`config.mk`:
```
export PLATFORM = asap7
export DESIGN_NAME = paralelo_serial_tx_flat
export DESIGN_NICKNAME = d
export VERILOG_FILES = /design/src/rtl/phy_pkg.sv /design/src/rtl/paralelo_serial_tx_if.sv /design/src/rtl/paralelo_serial_tx.sv /design/src/flat_wrapper.sv
export SDC_FILE = /design/constraint.sdc
export NUM_CORES = 1
export LEC_CHECK = 0
export BUFFER_PORTS_ARGS = -buffer_cell BUFx4_ASAP7_75t_R
export CORE_UTILIZATION = 40
export CORNER = TC
export CTS_CLUSTER_DIAMETER = 40
export DETAILED_ROUTE_END_ITERATION = 7
export SYNTH_ARGS = -nofsm -noshare
export SYNTH_HDL_FRONTEND = slang
export SYNTH_SLANG_ARGS = --single-unit
```
`constraint.sdc`:
```
# times in ps, capacitances in fF
create_clock -name clk_32f -period 205 [get_ports clk_32f]
set_input_delay 30.75 -clock clk_32f [delete_from_list [all_inputs] [get_ports clk_32f]]
set_output_delay 30.75 -clock clk_32f [all_outputs]
set_load 0.5 [all_outputs]
```
`src/rtl/phy_pkg.sv`:
```
// Shared PHY definitions for the serial lane (comma byte, byte width, tx states).
// Latency: n/a (constants and types only).
// Backpressure: n/a.
package phy_pkg;

    localparam int BYTE_W = 8;

    // Idle/training symbol; the receive deserializer locks on the same value.
    localparam logic [BYTE_W-1:0] COMMA = 8'hBC;

    typedef enum logic {
        SYNC   = 1'b0,
        ACTIVE = 1'b1
    } tx_state_t;

endpackage

```
`src/rtl/paralelo_serial_tx_if.sv`:
```
// Link-layer to serializer bundle: byte handshake, enable, serial line and status.
// Latency: n/a (wiring only).
// Backpressure: ready_out gates acceptance; upstream holds data_in while waiting.
interface paralelo_serial_tx_if;
    import phy_pkg::*;

    logic              tx_enable;
    logic [BYTE_W-1:0] data_in;
    logic              valid_in;
    logic              ready_out;
    logic              data_out;
    logic              active;
    logic              comma_err;

    // Link-layer side
    modport master (
        output tx_enable, data_in, valid_in,
        input  ready_out, data_out, active, comma_err
    );

    // Serializer side
    modport slave (
        input  tx_enable, data_in, valid_in,
        output ready_out, data_out, active, comma_err
    );

endinterface

```
`src/rtl/paralelo_serial_tx.sv`:
```
// MSB-first byte serializer with comma idle fill and post-reset/re-enable comma training.
// Latency: accepted byte's first bit appears on data_out 1 cycle after the handshake.
// Backpressure: ready_out only at byte boundaries while ACTIVE and enabled; otherwise data_in waits.
module paralelo_serial_tx #(
    parameter logic [7:0] COMMA       = phy_pkg::COMMA,
    parameter int         SYNC_COMMAS = 4
) (
    input logic                 clk_32f,
    input logic                 reset,
    paralelo_serial_tx_if.slave lnk
);
    import phy_pkg::*;

    localparam logic [3:0] SYNC_LAST = 4'(SYNC_COMMAS - 1);

    tx_state_t         state;
    tx_state_t         state_nxt;
    logic [3:0]        sync_cnt;
    logic [3:0]        sync_cnt_nxt;
    logic [BYTE_W-1:0] sr;
    logic [2:0]        bit_cnt;
    logic              boundary;
    logic              accept;
    logic              comma_err_q;

    assign boundary      = (bit_cnt == 3'd7);
    assign lnk.ready_out = (state == ACTIVE) && boundary && lnk.tx_enable;
    assign accept        = lnk.valid_in && lnk.ready_out;
    assign lnk.data_out  = sr[7];
    assign lnk.active    = (state == ACTIVE);
    assign lnk.comma_err = comma_err_q;

    // Shifter: shift every bit time, reload a whole byte (payload or comma) at the boundary.
    always_ff @(posedge clk_32f or posedge reset) begin
        if (reset) begin
            sr      <= COMMA;
            bit_cnt <= 3'd0;
        end else begin
            bit_cnt <= bit_cnt + 3'd1;
            if (boundary) begin
                sr <= accept ? lnk.data_in : COMMA;
            end else begin
                sr <= {sr[6:0], 1'b0};
            end
        end
    end

    // Flag a payload byte that aliases the comma; it is still sent unchanged.
    always_ff @(posedge clk_32f or posedge reset) begin
        if (reset) begin
            comma_err_q <= 1'b0;
        end else begin
            comma_err_q <= accept && (lnk.data_in == COMMA);
        end
    end

    // Training FSM state register.
    always_ff @(posedge clk_32f or posedge reset) begin
        if (reset) begin
            state    <= SYNC;
            sync_cnt <= 4'd0;
        end else begin
            state    <= state_nxt;
            sync_cnt <= sync_cnt_nxt;
        end
    end

    // Training FSM next state: count comma boundaries in SYNC, fall back on disable.
    always_comb begin
        state_nxt    = state;
        sync_cnt_nxt = sync_cnt;
        if (boundary) begin
            if (state == SYNC) begin
                if (!lnk.tx_enable) begin
                    sync_cnt_nxt = 4'd0;
                end else begin
                    sync_cnt_nxt = sync_cnt + 4'd1;
                    if (sync_cnt == SYNC_LAST) begin
                        state_nxt = ACTIVE;
                    end
                end
            end else if (!lnk.tx_enable) begin
                state_nxt    = SYNC;
                sync_cnt_nxt = 4'd0;
            end
        end
    end

endmodule

```
`src/flat_wrapper.sv`:
```
// flat-port wrapper written by rule: the top's interface ports become plain ports
module paralelo_serial_tx_flat import phy_pkg::*;
#(
    parameter logic [7:0] COMMA       = phy_pkg::COMMA,
    parameter int         SYNC_COMMAS = 4
)
  (clk_32f, reset, lnk_tx_enable, lnk_data_in, lnk_valid_in, lnk_ready_out, lnk_data_out, lnk_active, lnk_comma_err);
  paralelo_serial_tx_if lnk_i ();
  input logic clk_32f;
  input logic reset;
  input wire logic [$bits(lnk_i.tx_enable)-1:0] lnk_tx_enable;
  input wire logic [$bits(lnk_i.data_in)-1:0] lnk_data_in;
  input wire logic [$bits(lnk_i.valid_in)-1:0] lnk_valid_in;
  output wire logic [$bits(lnk_i.ready_out)-1:0] lnk_ready_out;
  output wire logic [$bits(lnk_i.data_out)-1:0] lnk_data_out;
  output wire logic [$bits(lnk_i.active)-1:0] lnk_active;
  output wire logic [$bits(lnk_i.comma_err)-1:0] lnk_comma_err;
  assign lnk_i.tx_enable = lnk_tx_enable;
  assign lnk_i.data_in = lnk_data_in;
  assign lnk_i.valid_in = lnk_valid_in;
  assign lnk_ready_out = lnk_i.ready_out;
  assign lnk_data_out = lnk_i.data_out;
  assign lnk_active = lnk_i.active;
  assign lnk_comma_err = lnk_i.comma_err;
  paralelo_serial_tx #(.COMMA(COMMA), .SYNC_COMMAS(SYNC_COMMAS)) u_core (.clk_32f(clk_32f), .reset(reset), .lnk(lnk_i));
endmodule
```
* Yosys cells after proc, flatten, opt, wreduce, memory -nomap -nowiden
Cells that the tools add are included.
Storage, ports and cells: register bits after elaboration 17, output and inout port bits 4, bits of input ports 12, word-level logic and storage cells 25
Cells by class: reductions and logical operators 5, add/subtract/negate cells 2, mux-type cells 9, eq/ne operators 4
Operators by type and width (count):
- 8-bit 2-to-1 mux | 2
- 4-bit 2-to-1 mux | 3
- 8-bit == test (second input constant) | 1
- 4-bit by 1-bit adder with 4-bit output (second input constant) | 1
- 4-bit by 2-bit == test with 1-bit output (second input constant) | 1
- 1-bit logical AND | 4
- 1-bit 2-to-1 mux | 4
- 3-bit by 1-bit adder with 3-bit output (second input constant) | 1
- 3-bit == test (second input constant) | 1
- 2-bit != test (second input constant) | 1
- 2-bit AND reduction | 1

* Logic depth before layout (Yosys ltp)
Gate-level depths: netlist of run 1.
depth after elaboration 6, gate-level depth with buffers 5, depth with buffers taken out 4

* Least setup slack after synthesis of run 1
No wires, ideal clock.
kind register -> register, start point register u_core.bit_cnt[0], end point register u_core.comma_err_q, in the netlist u_core.lnk.comma_err, library setup time 22.0 ps, stages on the path, launching flop included 5, slack -24.1 ps, required time 183.0 ps, buffers on the path 1, arrival time 207.1 ps, clock period less this slack 229.1 ps, cell sequence DFFASRHQNx1 NOR3x2 AND4x1 BUFx6f AND5x2
On the way: word-level cells in the longest chain between the ends 5
RTL lines:
- start, declared | line paralelo_serial_tx.sv:21 | logic [2:0] bit_cnt;
- start signal, assigned | line paralelo_serial_tx.sv:39 | bit_cnt <= bit_cnt + 3'd1;
- 3-bit == test | line paralelo_serial_tx.sv:26 | assign boundary = (bit_cnt == 3'd7);
- 1-bit logical AND (2 in series) | line paralelo_serial_tx.sv:27 | assign lnk.ready_out = (state == ACTIVE) && boundary && lnk.tx_enable;
- 1-bit logical AND | line paralelo_serial_tx.sv:28 | assign accept = lnk.valid_in && lnk.ready_out;
- 1-bit logical AND | line paralelo_serial_tx.sv:53 | comma_err_q <= accept && (lnk.data_in == COMMA);
- end signal, assigned | line paralelo_serial_tx.sv:53
- end, declared | line paralelo_serial_tx.sv:24 | logic comma_err_q;
Every way passes these cells. A chain may end at the register's enable or synchronous reset.

* Final worst setup path of run 1
start point register u_core.bit_cnt[0], end point output port lnk_ready_out
On the way: word-level cells in the longest chain between the ends 3
RTL lines:
- 3-bit == test | line paralelo_serial_tx.sv:26
- 1-bit logical AND (2 in series) | line paralelo_serial_tx.sv:27
- end, declared | line flat_wrapper.sv:14 | output wire logic [$bits(lnk_i.ready_out)-1:0] lnk_ready_out;
Every way passes these cells.

==> results of run 1 <==
[layout make-up]
class / instances / area, um^2 / area share (%)
flip-flops and latches: 17 / 6.444 / 37.78
multi-input cells: 36 / 4.316 / 25.30
repair buffers: 33 / 3.368 / 19.74
well taps: 38 / 1.108 / 6.496
inverters: 17 / 0.7873 / 4.615
tie cells: 17 / 0.7436 / 4.359
clock buffers: 4 / 0.2916 / 1.709
[metal layers]
metal / global-route usage [%] / vias up
M3: 9.226 / 47
M7: 0 / -
M2: 10.33 / 472
M5: 2.735 / 0
M4: 1.739 / 12
M1: - / 330
M6: 0 / 0
[worst paths after layout]
| kind | from | to | slack, ps | cells past startpoint |
|---|---|---|---|---|
| min in group asynchronous | reset | u_core.bit_cnt[1] | 13 | 2 |
| max reg2reg | u_core.bit_cnt[0] | u_core.sync_cnt[2] | -25 | 7 |
| max | u_core.bit_cnt[0] | lnk_ready_out | -30 | 4 |
| min reg2reg | u_core.sr[4] | u_core.sr[5] | 51 | 1 |
| min | lnk_data_in[0] | u_core.sr[0] | 10 | 2 |
| max in group asynchronous | reset | u_core.sync_cnt[3] | 120 | 3 |
[synth_stat cells, drive strengths merged]
library cell,count
AOI22,5
OAI21,1
DFFASRHQN,17
AO21,6
TIEHI,1
BUF,4
NAND2,1
INV,17
OA21,2
OA22,1
AND4,6
AND5,2
OR3,1
NOR2,3
NOR3,1
AO22,2
AND2,1
XOR2,1
AOI21,1
AND3,2
[per-stage QoR]
| stage | cells | power [mW] | TNS (ps) |
|---|---|---|---|
| after global placement | 151 | 0.09553 | 0 |
| after floorplan | 91 | 0.08635 | -37.33 |
| after detailed placement | 151 | 0.09565 | -3.692 |
| after global routing | 162 | 0.1493 | -181.9 |
| after CTS | 159 | 0.1450 | -75.52 |
| final | 162 | 0.1444 | -114.1 |
[power groups by stage]
stage	logic [mW]	registers (mW)	clock network (mW)
global route	0.0231	0.0722	0.0540
detailed placement	0.0214	0.0743	0
CTS	0.0216	0.0721	0.0513
finish	0.0217	0.0720	0.0507
global placement	0.0213	0.0742	0
floorplan	0.0120	0.0743	0
[cell families after synthesis]
family,Yosys count,share of synthesized area (%)
compound gates,18,17.54
buf+inv,21,10.11
other cells,1,0.3654
flops,17,53.84
simple gates,17,16.81
xor+xnor,1,1.340
[state kept, by name (all words and copies together), names as in the netlist]
| signal | count |
|---|---|
| u_core.lnk.comma_err | 1 |
| u_core.lnk.active | 1 |
| u_core.bit_cnt | 3 |
| u_core.sr | 8 |
| u_core.sync_cnt | 4 |
[repair_timing]
item | in CTS | in global routing
hold buffers | 0 | 0
pin swaps | 8 | 10
setup buffers | 4 | 4
resized for setup | 7 | 4
setup endpoints to repair | 4 | 13
==> impl_metrics.csv, run 1 <==
group,metric,value,unit
pwr,power.density,8464,nW/um^2
critical_path,crit_required,174,ps
sta,slew_headroom,63.62,%
clock_tree,clk_path_buf_depth,2,
synthesis,synth_area_per_cell,0.1596,um^2
critical_path,cpPeakStageDelay,77,ps
sta,period_needed,234.7,ps
floorplan,initial_core_util,43.21,%
layout,final_util,61.58,%
route,wl_m4,14,um
global_routing,grt_max_degree,13,
layout,design_area,17.06,um^2
route,routed_wl,207,um
floorplan,die_h,7.470,um
sta,fin_ws,-29.71,ps
layout,area_delta_synth_final,42.51,%
sta,fmax,4261,MHz
clock_tree,clk_pin_slew,30,ps
sta,whs,9.809,ps
synthesis,synth_seq_cells,17,
pwr,p_leak,14.73,nW
synthesis,netlist_area,11.97,um^2
critical_path,startpoint_type,"register",
global_routing,grt_usage,4.873,%
floorplan,die_width,7.470,um
clock_tree,cts_tree,"built",
pwr,seq_power_share,49.9,%
clock_tree,cts-root-buf,"BUFx2",
sta,finalHoldViolations,0,
critical_path,path_cells,"NOR3x2 > BUFx6f > AND3x1 > BUFx4f",
critical_path,cp.arrival,204,ps
placed_design,placed_cell_area,15.91,um^2
route,drt_iter0_markers,25,
route,routed-via-count,861,
clock_tree,cts_made_buffers,3,
sta,grt_setup_unrepaired,"yes",
pwr,vdd_drop_max,0.004226,V
pwr,p_clk_share,35.1,%
floorplan,num_io_pins,16,
synthesis,synth_top_area_share,53.84,%
clock_tree,h-tree-depth,1,
critical_path,crit_fanout,2,
pwr,p_switching,44.25,uW
synthesis,yosysSeqAreaShare,53.84,%
layout,n_antenna_cell,0,
sta,setup_viol,13,
route,wl_m2,80,um
synthesis,syn-instance-count,75,
outcome,status,"finished with violations",
sta,skew,3.619,ps
critical_path,path_delay_family,"flip-flops",
floorplan,rows,19,
global_routing,overflow,0,
placed_design,gp_congestion,0.4851,
placed_design,portBuffers,15,
pwr,switching_share,30.65,%
floorplan,core_area,27.70,um^2
pwr,power_frac_comb,15.0,%
placed_design,dp_slack,-2.664,ps
hold_path,min_path_type,"in -> reg",
global_routing,grt_pass1_vias,810,
layout,drive_gt1_share,38.71,%
layout,fillCellCount,140,
critical_path,critPathCaptureType,"primary output",
layout,final_nets,137,
clock_tree,insertion_delay,45,ps
critical_path,critical_path_buf_inv_count,2,
synthesis,ys_types,25,
route,via_per_inst,5.315,
critical_path,cp_slowest_cell,"DFFASRHQNx1",
sta,fin_crit_sh,114.5,%
critical_path,worstSetupPathType,"reg -> out",
synthesis,yosysTopAreaCell,"DFFASRHQNx1",
route,m3_length,102,um
synthesis,synthTopCellsByArea,"DFFASRHQNx1, AOI22x1, INVx1",
pwr,p_int,100.1,uW
global_routing,grt_first_pass_wirelength,351,um
placed_design,dp_hpwl,159.8,um
floorplan,die-area,55.80,um^2
sta,drv_slew,0,
route,top_layer_used,"M5",
route,drtAntennaViolNets,0,
synthesis,synth_warnings,1,
layout,mostFrequentLayoutCells,"DFFASRHQNx1, TIEHIx1, INVx1, BUFx3, BUFx4",
outcome,violations,"setup timing",
route,drc,0,
clock_tree,clock_sinks,17,
route,dr.pass1.iters,2,
route,routedWlPerCell,1.278,um
flow_run,drv_cap,0,
sta,worst_pin_slew,116.4,ps
Power figures use the tool's default switching activity.
==> run 2: changes to the inputs <==
--- a/config.mk
+++ b/config.mk
@@ -5,7 +5,9 @@
 export SDC_FILE = /design/constraint.sdc
 export NUM_CORES = 1
 export LEC_CHECK = 0
+export ABC_AREA = 1
 export BUFFER_PORTS_ARGS = -buffer_cell BUFx4_ASAP7_75t_R
+export CORE_MARGIN = 1
 export CORE_UTILIZATION = 40
 export CORNER = TC
 export CTS_CLUSTER_DIAMETER = 40
==> impl_metrics.csv, run 2 <==
group,metric,value,unit
outcome,status,"finished with violations",
outcome,violations,"setup timing",
synthesis,async_flop_share,100.0,%
synthesis,synth_ff_type,"DFFASRHQNx1",
pwr,p_clk_share,31.9,%
floorplan,rows,20,
pwr,power_frac_comb,21.0,%
sta,period_needed,214.9,ps
layout,top_regs,"u_core.sr (8), u_core.sync_cnt (4), u_core.bit_cnt (3)",
route,wl_m2,81,um
critical_path,crit_fanout,2,
layout,fillCellCount,178,
sta,slew_headroom,63.32,%
layout,design_area,18.56,um^2
synthesis,ys_types,20,
clock_tree,insertion_delay,45,ps
route,dr.pass1.iters,2,
critical_path,cpPeakStageDelay,71,ps
pwr,seq_power_share,47.1,%
route,routedWlPerCell,1.197,um
layout,drive_gt1_share,39.86,%
placed_design,dp_slack,-1.170,ps
route,drtAntennaViolNets,0,
sta,fin_ws,-9.936,ps
pwr,power.density,8525,nW/um^2
placed_design,dp_cells,167,
pwr,p_int,106.8,uW
global_routing,grt_max_degree,13,
sta,skew,3.626,ps
sta,setup_viol,3,
sta,worst_pin_slew,117.4,ps
synthesis,synthTopCellsByArea,"DFFASRHQNx1, OAI21x1, AOI21x1",
sta,grt_setup_unrepaired,"yes",
synthesis,yosysTopAreaCell,"DFFASRHQNx1",
layout,area_delta_synth_final,40.66,%
sta,whs,7.669,ps
synthesis,synth_top_area_share,48.84,%
global_routing,overflow,0,
layout,largest_register_ffs,8,
layout,n_antenna_cell,0,
global_routing,grt_first_pass_wirelength,370,um
layout,final_nets,151,
critical_path,startpoint_type,"register",
layout,mostFrequentLayoutCells,"DFFASRHQNx1, TIEHIx1, INVx1, BUFx4, BUFx3",
synthesis,synth_seq_cells,17,
synthesis,synth_area_per_cell,0.1483,um^2
route,routed_wl,213,um
critical_path,path_cells,"NOR2x2 > NAND2x2 > NOR2x2 > BUFx6f",
route,wl_m4,17,um
clock_tree,clk_path_buf_depth,2,
synthesis,yosysMostFrequentCell,"DFFASRHQNx1",
layout,stdcell_count,178,
synthesis,yosysSeqAreaShare,48.84,%
clock_tree,cts_made_buffers,3,
pwr,p_leak,15.27,nW
floorplan,die-area,59.95,um^2
clock_tree,clk_pin_slew,30,ps
synthesis,synth_warnings,1,
critical_path,path_delay_family,"flip-flops",
critical_path,critPathCaptureType,"primary output",
critical_path,cp.arrival,184,ps
clock_tree,h-tree-depth,1,
route,drt_iter0_markers,12,
route,via_per_inst,4.787,
clock_tree,cts-root-buf,"BUFx2",
synthesis,synth_common_cells,"DFFASRHQNx1, INVx1, NAND2x1, OAI21x1, AND2x2",
sta,drv_slew,0,
placed_design,portBuffers,15,
route,routed-via-count,852,
placed_design,dp_hpwl,173.6,um
pwr,design_power_total,158.2,uW
layout,largest-register,"u_core.sr",
clock_tree,cts_tree,"built",
sta,fin_crit_sh,104.8,%
global_routing,grt_usage,5.076,%
flow_run,drv_cap,0,
route,drc,0,
critical_path,cp_common_cell,"NOR2x2",
critical_path,crit_required,174,ps
synthesis,netlist_area,13.20,um^2
sta,fmax,4653,MHz
critical_path,critical_path_buf_inv_count,1,
placed_design,gp_congestion,0.4767,
route,m3_length,100,um
floorplan,core_area,30.62,um^2
critical_path,cp_slowest_cell,"DFFASRHQNx1",
clock_tree,ctsHoldBuffers,0,
floorplan,initial_core_util,43.10,%
sta,finalHoldViolations,0,
clock_tree,clock_sinks,17,
global_routing,grt_pass1_vias,854,
floorplan,die_width,7.743,um
pwr,vdd_drop_max,0.004469,V
placed_design,placed_cell_area,17.39,um^2
pwr,p_switching,51.38,uW
floorplan,die_h,7.743,um
hold_path,min_path_type,"in -> reg",
synthesis,syn-instance-count,89,
floorplan,num_io_pins,16,
pwr,switching_share,32.48,%
critical_path,worstSetupPathType,"reg -> out",
-- run 2: cell types whose count changed in the layout (fill, tap and decap cells not counted), moves of 4 or more --
cell	delta
AOI22x1	-5
NAND2x1	+6
NOR2x2	+4
AND4x1	-4
AND2x2	+6
OAI21x1	+7
AOI21x1	+5
-- run 2: timing repair --
item,4_1_cts,5_1_grt
gates resized for setup,4,1
setup endpoints to repair,4,6
setup buffers,6,1
pin swaps,1,2
-- run 2: through the flow --
step           TNS [ps]  util [%]
6_report         -23.07     60.62
5_1_grt          -44.38     60.62
4_1_cts          -33.82     60.10
3_5_place_dp     -1.170     56.81
3_3_place_gp          0     56.81
2_1_floorplan         0         -
-- run 2: area by class of cell --
| cell class | count | area, um^2 | area share (%) |
|---|---|---|---|
| tie cells | 17 | 0.7436 | 4.006 |
| multi-input cells | 53 | 6.124 | 32.99 |
| flip-flops and latches | 17 | 6.444 | 34.72 |
| clock buffers | 4 | 0.2916 | 1.571 |
| inverters | 18 | 0.9185 | 4.949 |
| repair buffers | 29 | 2.872 | 15.48 |
| well taps | 40 | 1.166 | 6.284 |
-- run 2: cells by family (layout without fill, tap and decap cells) --
group / count (synthesis) / in the layout / synth area share, %
other cells: 1 / 17 / 0.3315
buf+inv: 18 / 51 / 6.851
xor+xnor: 2 / 2 / 2.431
flops: 17 / 17 / 48.84
simple gates: 32 / 32 / 25.75
compound gates: 19 / 19 / 15.80
-- run 2: path summary, 6_finish.rpt --
check / startpoint / end / slack, ps / cells past startpoint
worst max-delay path: u_core.bit_cnt[1] / lnk_ready_out / -10 / 4
min in group asynchronous: reset / u_core.lnk.comma_err / 14 / 2
worst min register to register: u_core.sr[6] / u_core.sr[7] / 60 / 2
max in group asynchronous: reset / u_core.sync_cnt[0] / 121 / 3
worst max register to register: u_core.bit_cnt[0] / u_core.sync_cnt[3] / -9 / 7
worst min-delay path: lnk_data_in[3] / u_core.sr[3] / 8 / 3
-- run 2: worst reg2reg max path, delay by kind of cell (launching register included) --
family / cells / stage delay, ps
simple gates: 4 / 59
compound gates: 1 / 12
flops: 1 / 74
buf+inv: 2 / 53
-- run 2: power groups by stage --
stage / combinational (mW) / sequential, mW / clock, mW
after floorplan: 0.0198 / 0.0770 / 0
after global placement: 0.0320 / 0.0767 / 0
after detailed placement: 0.0320 / 0.0768 / 0
after CTS: 0.0332 / 0.0745 / 0.0513
after global routing: 0.0349 / 0.0746 / 0.0553
final: 0.0332 / 0.0745 / 0.0505
-- run 2: routing by layer --
| layer | vias to the layer above | global-route usage (%) | share of wire [%] |
|---|---|---|---|
| M2 | 450 | 11.38 | 38 |
| M3 | 33 | 8.786 | 47 |
| M7 | - | 0 | 0 |
| M1 | 354 | - | - |
| M5 | 0 | 3.004 | 6.1 |
| M4 | 15 | 2.102 | 8.0 |
| M6 | 0 | 0 | 0 |
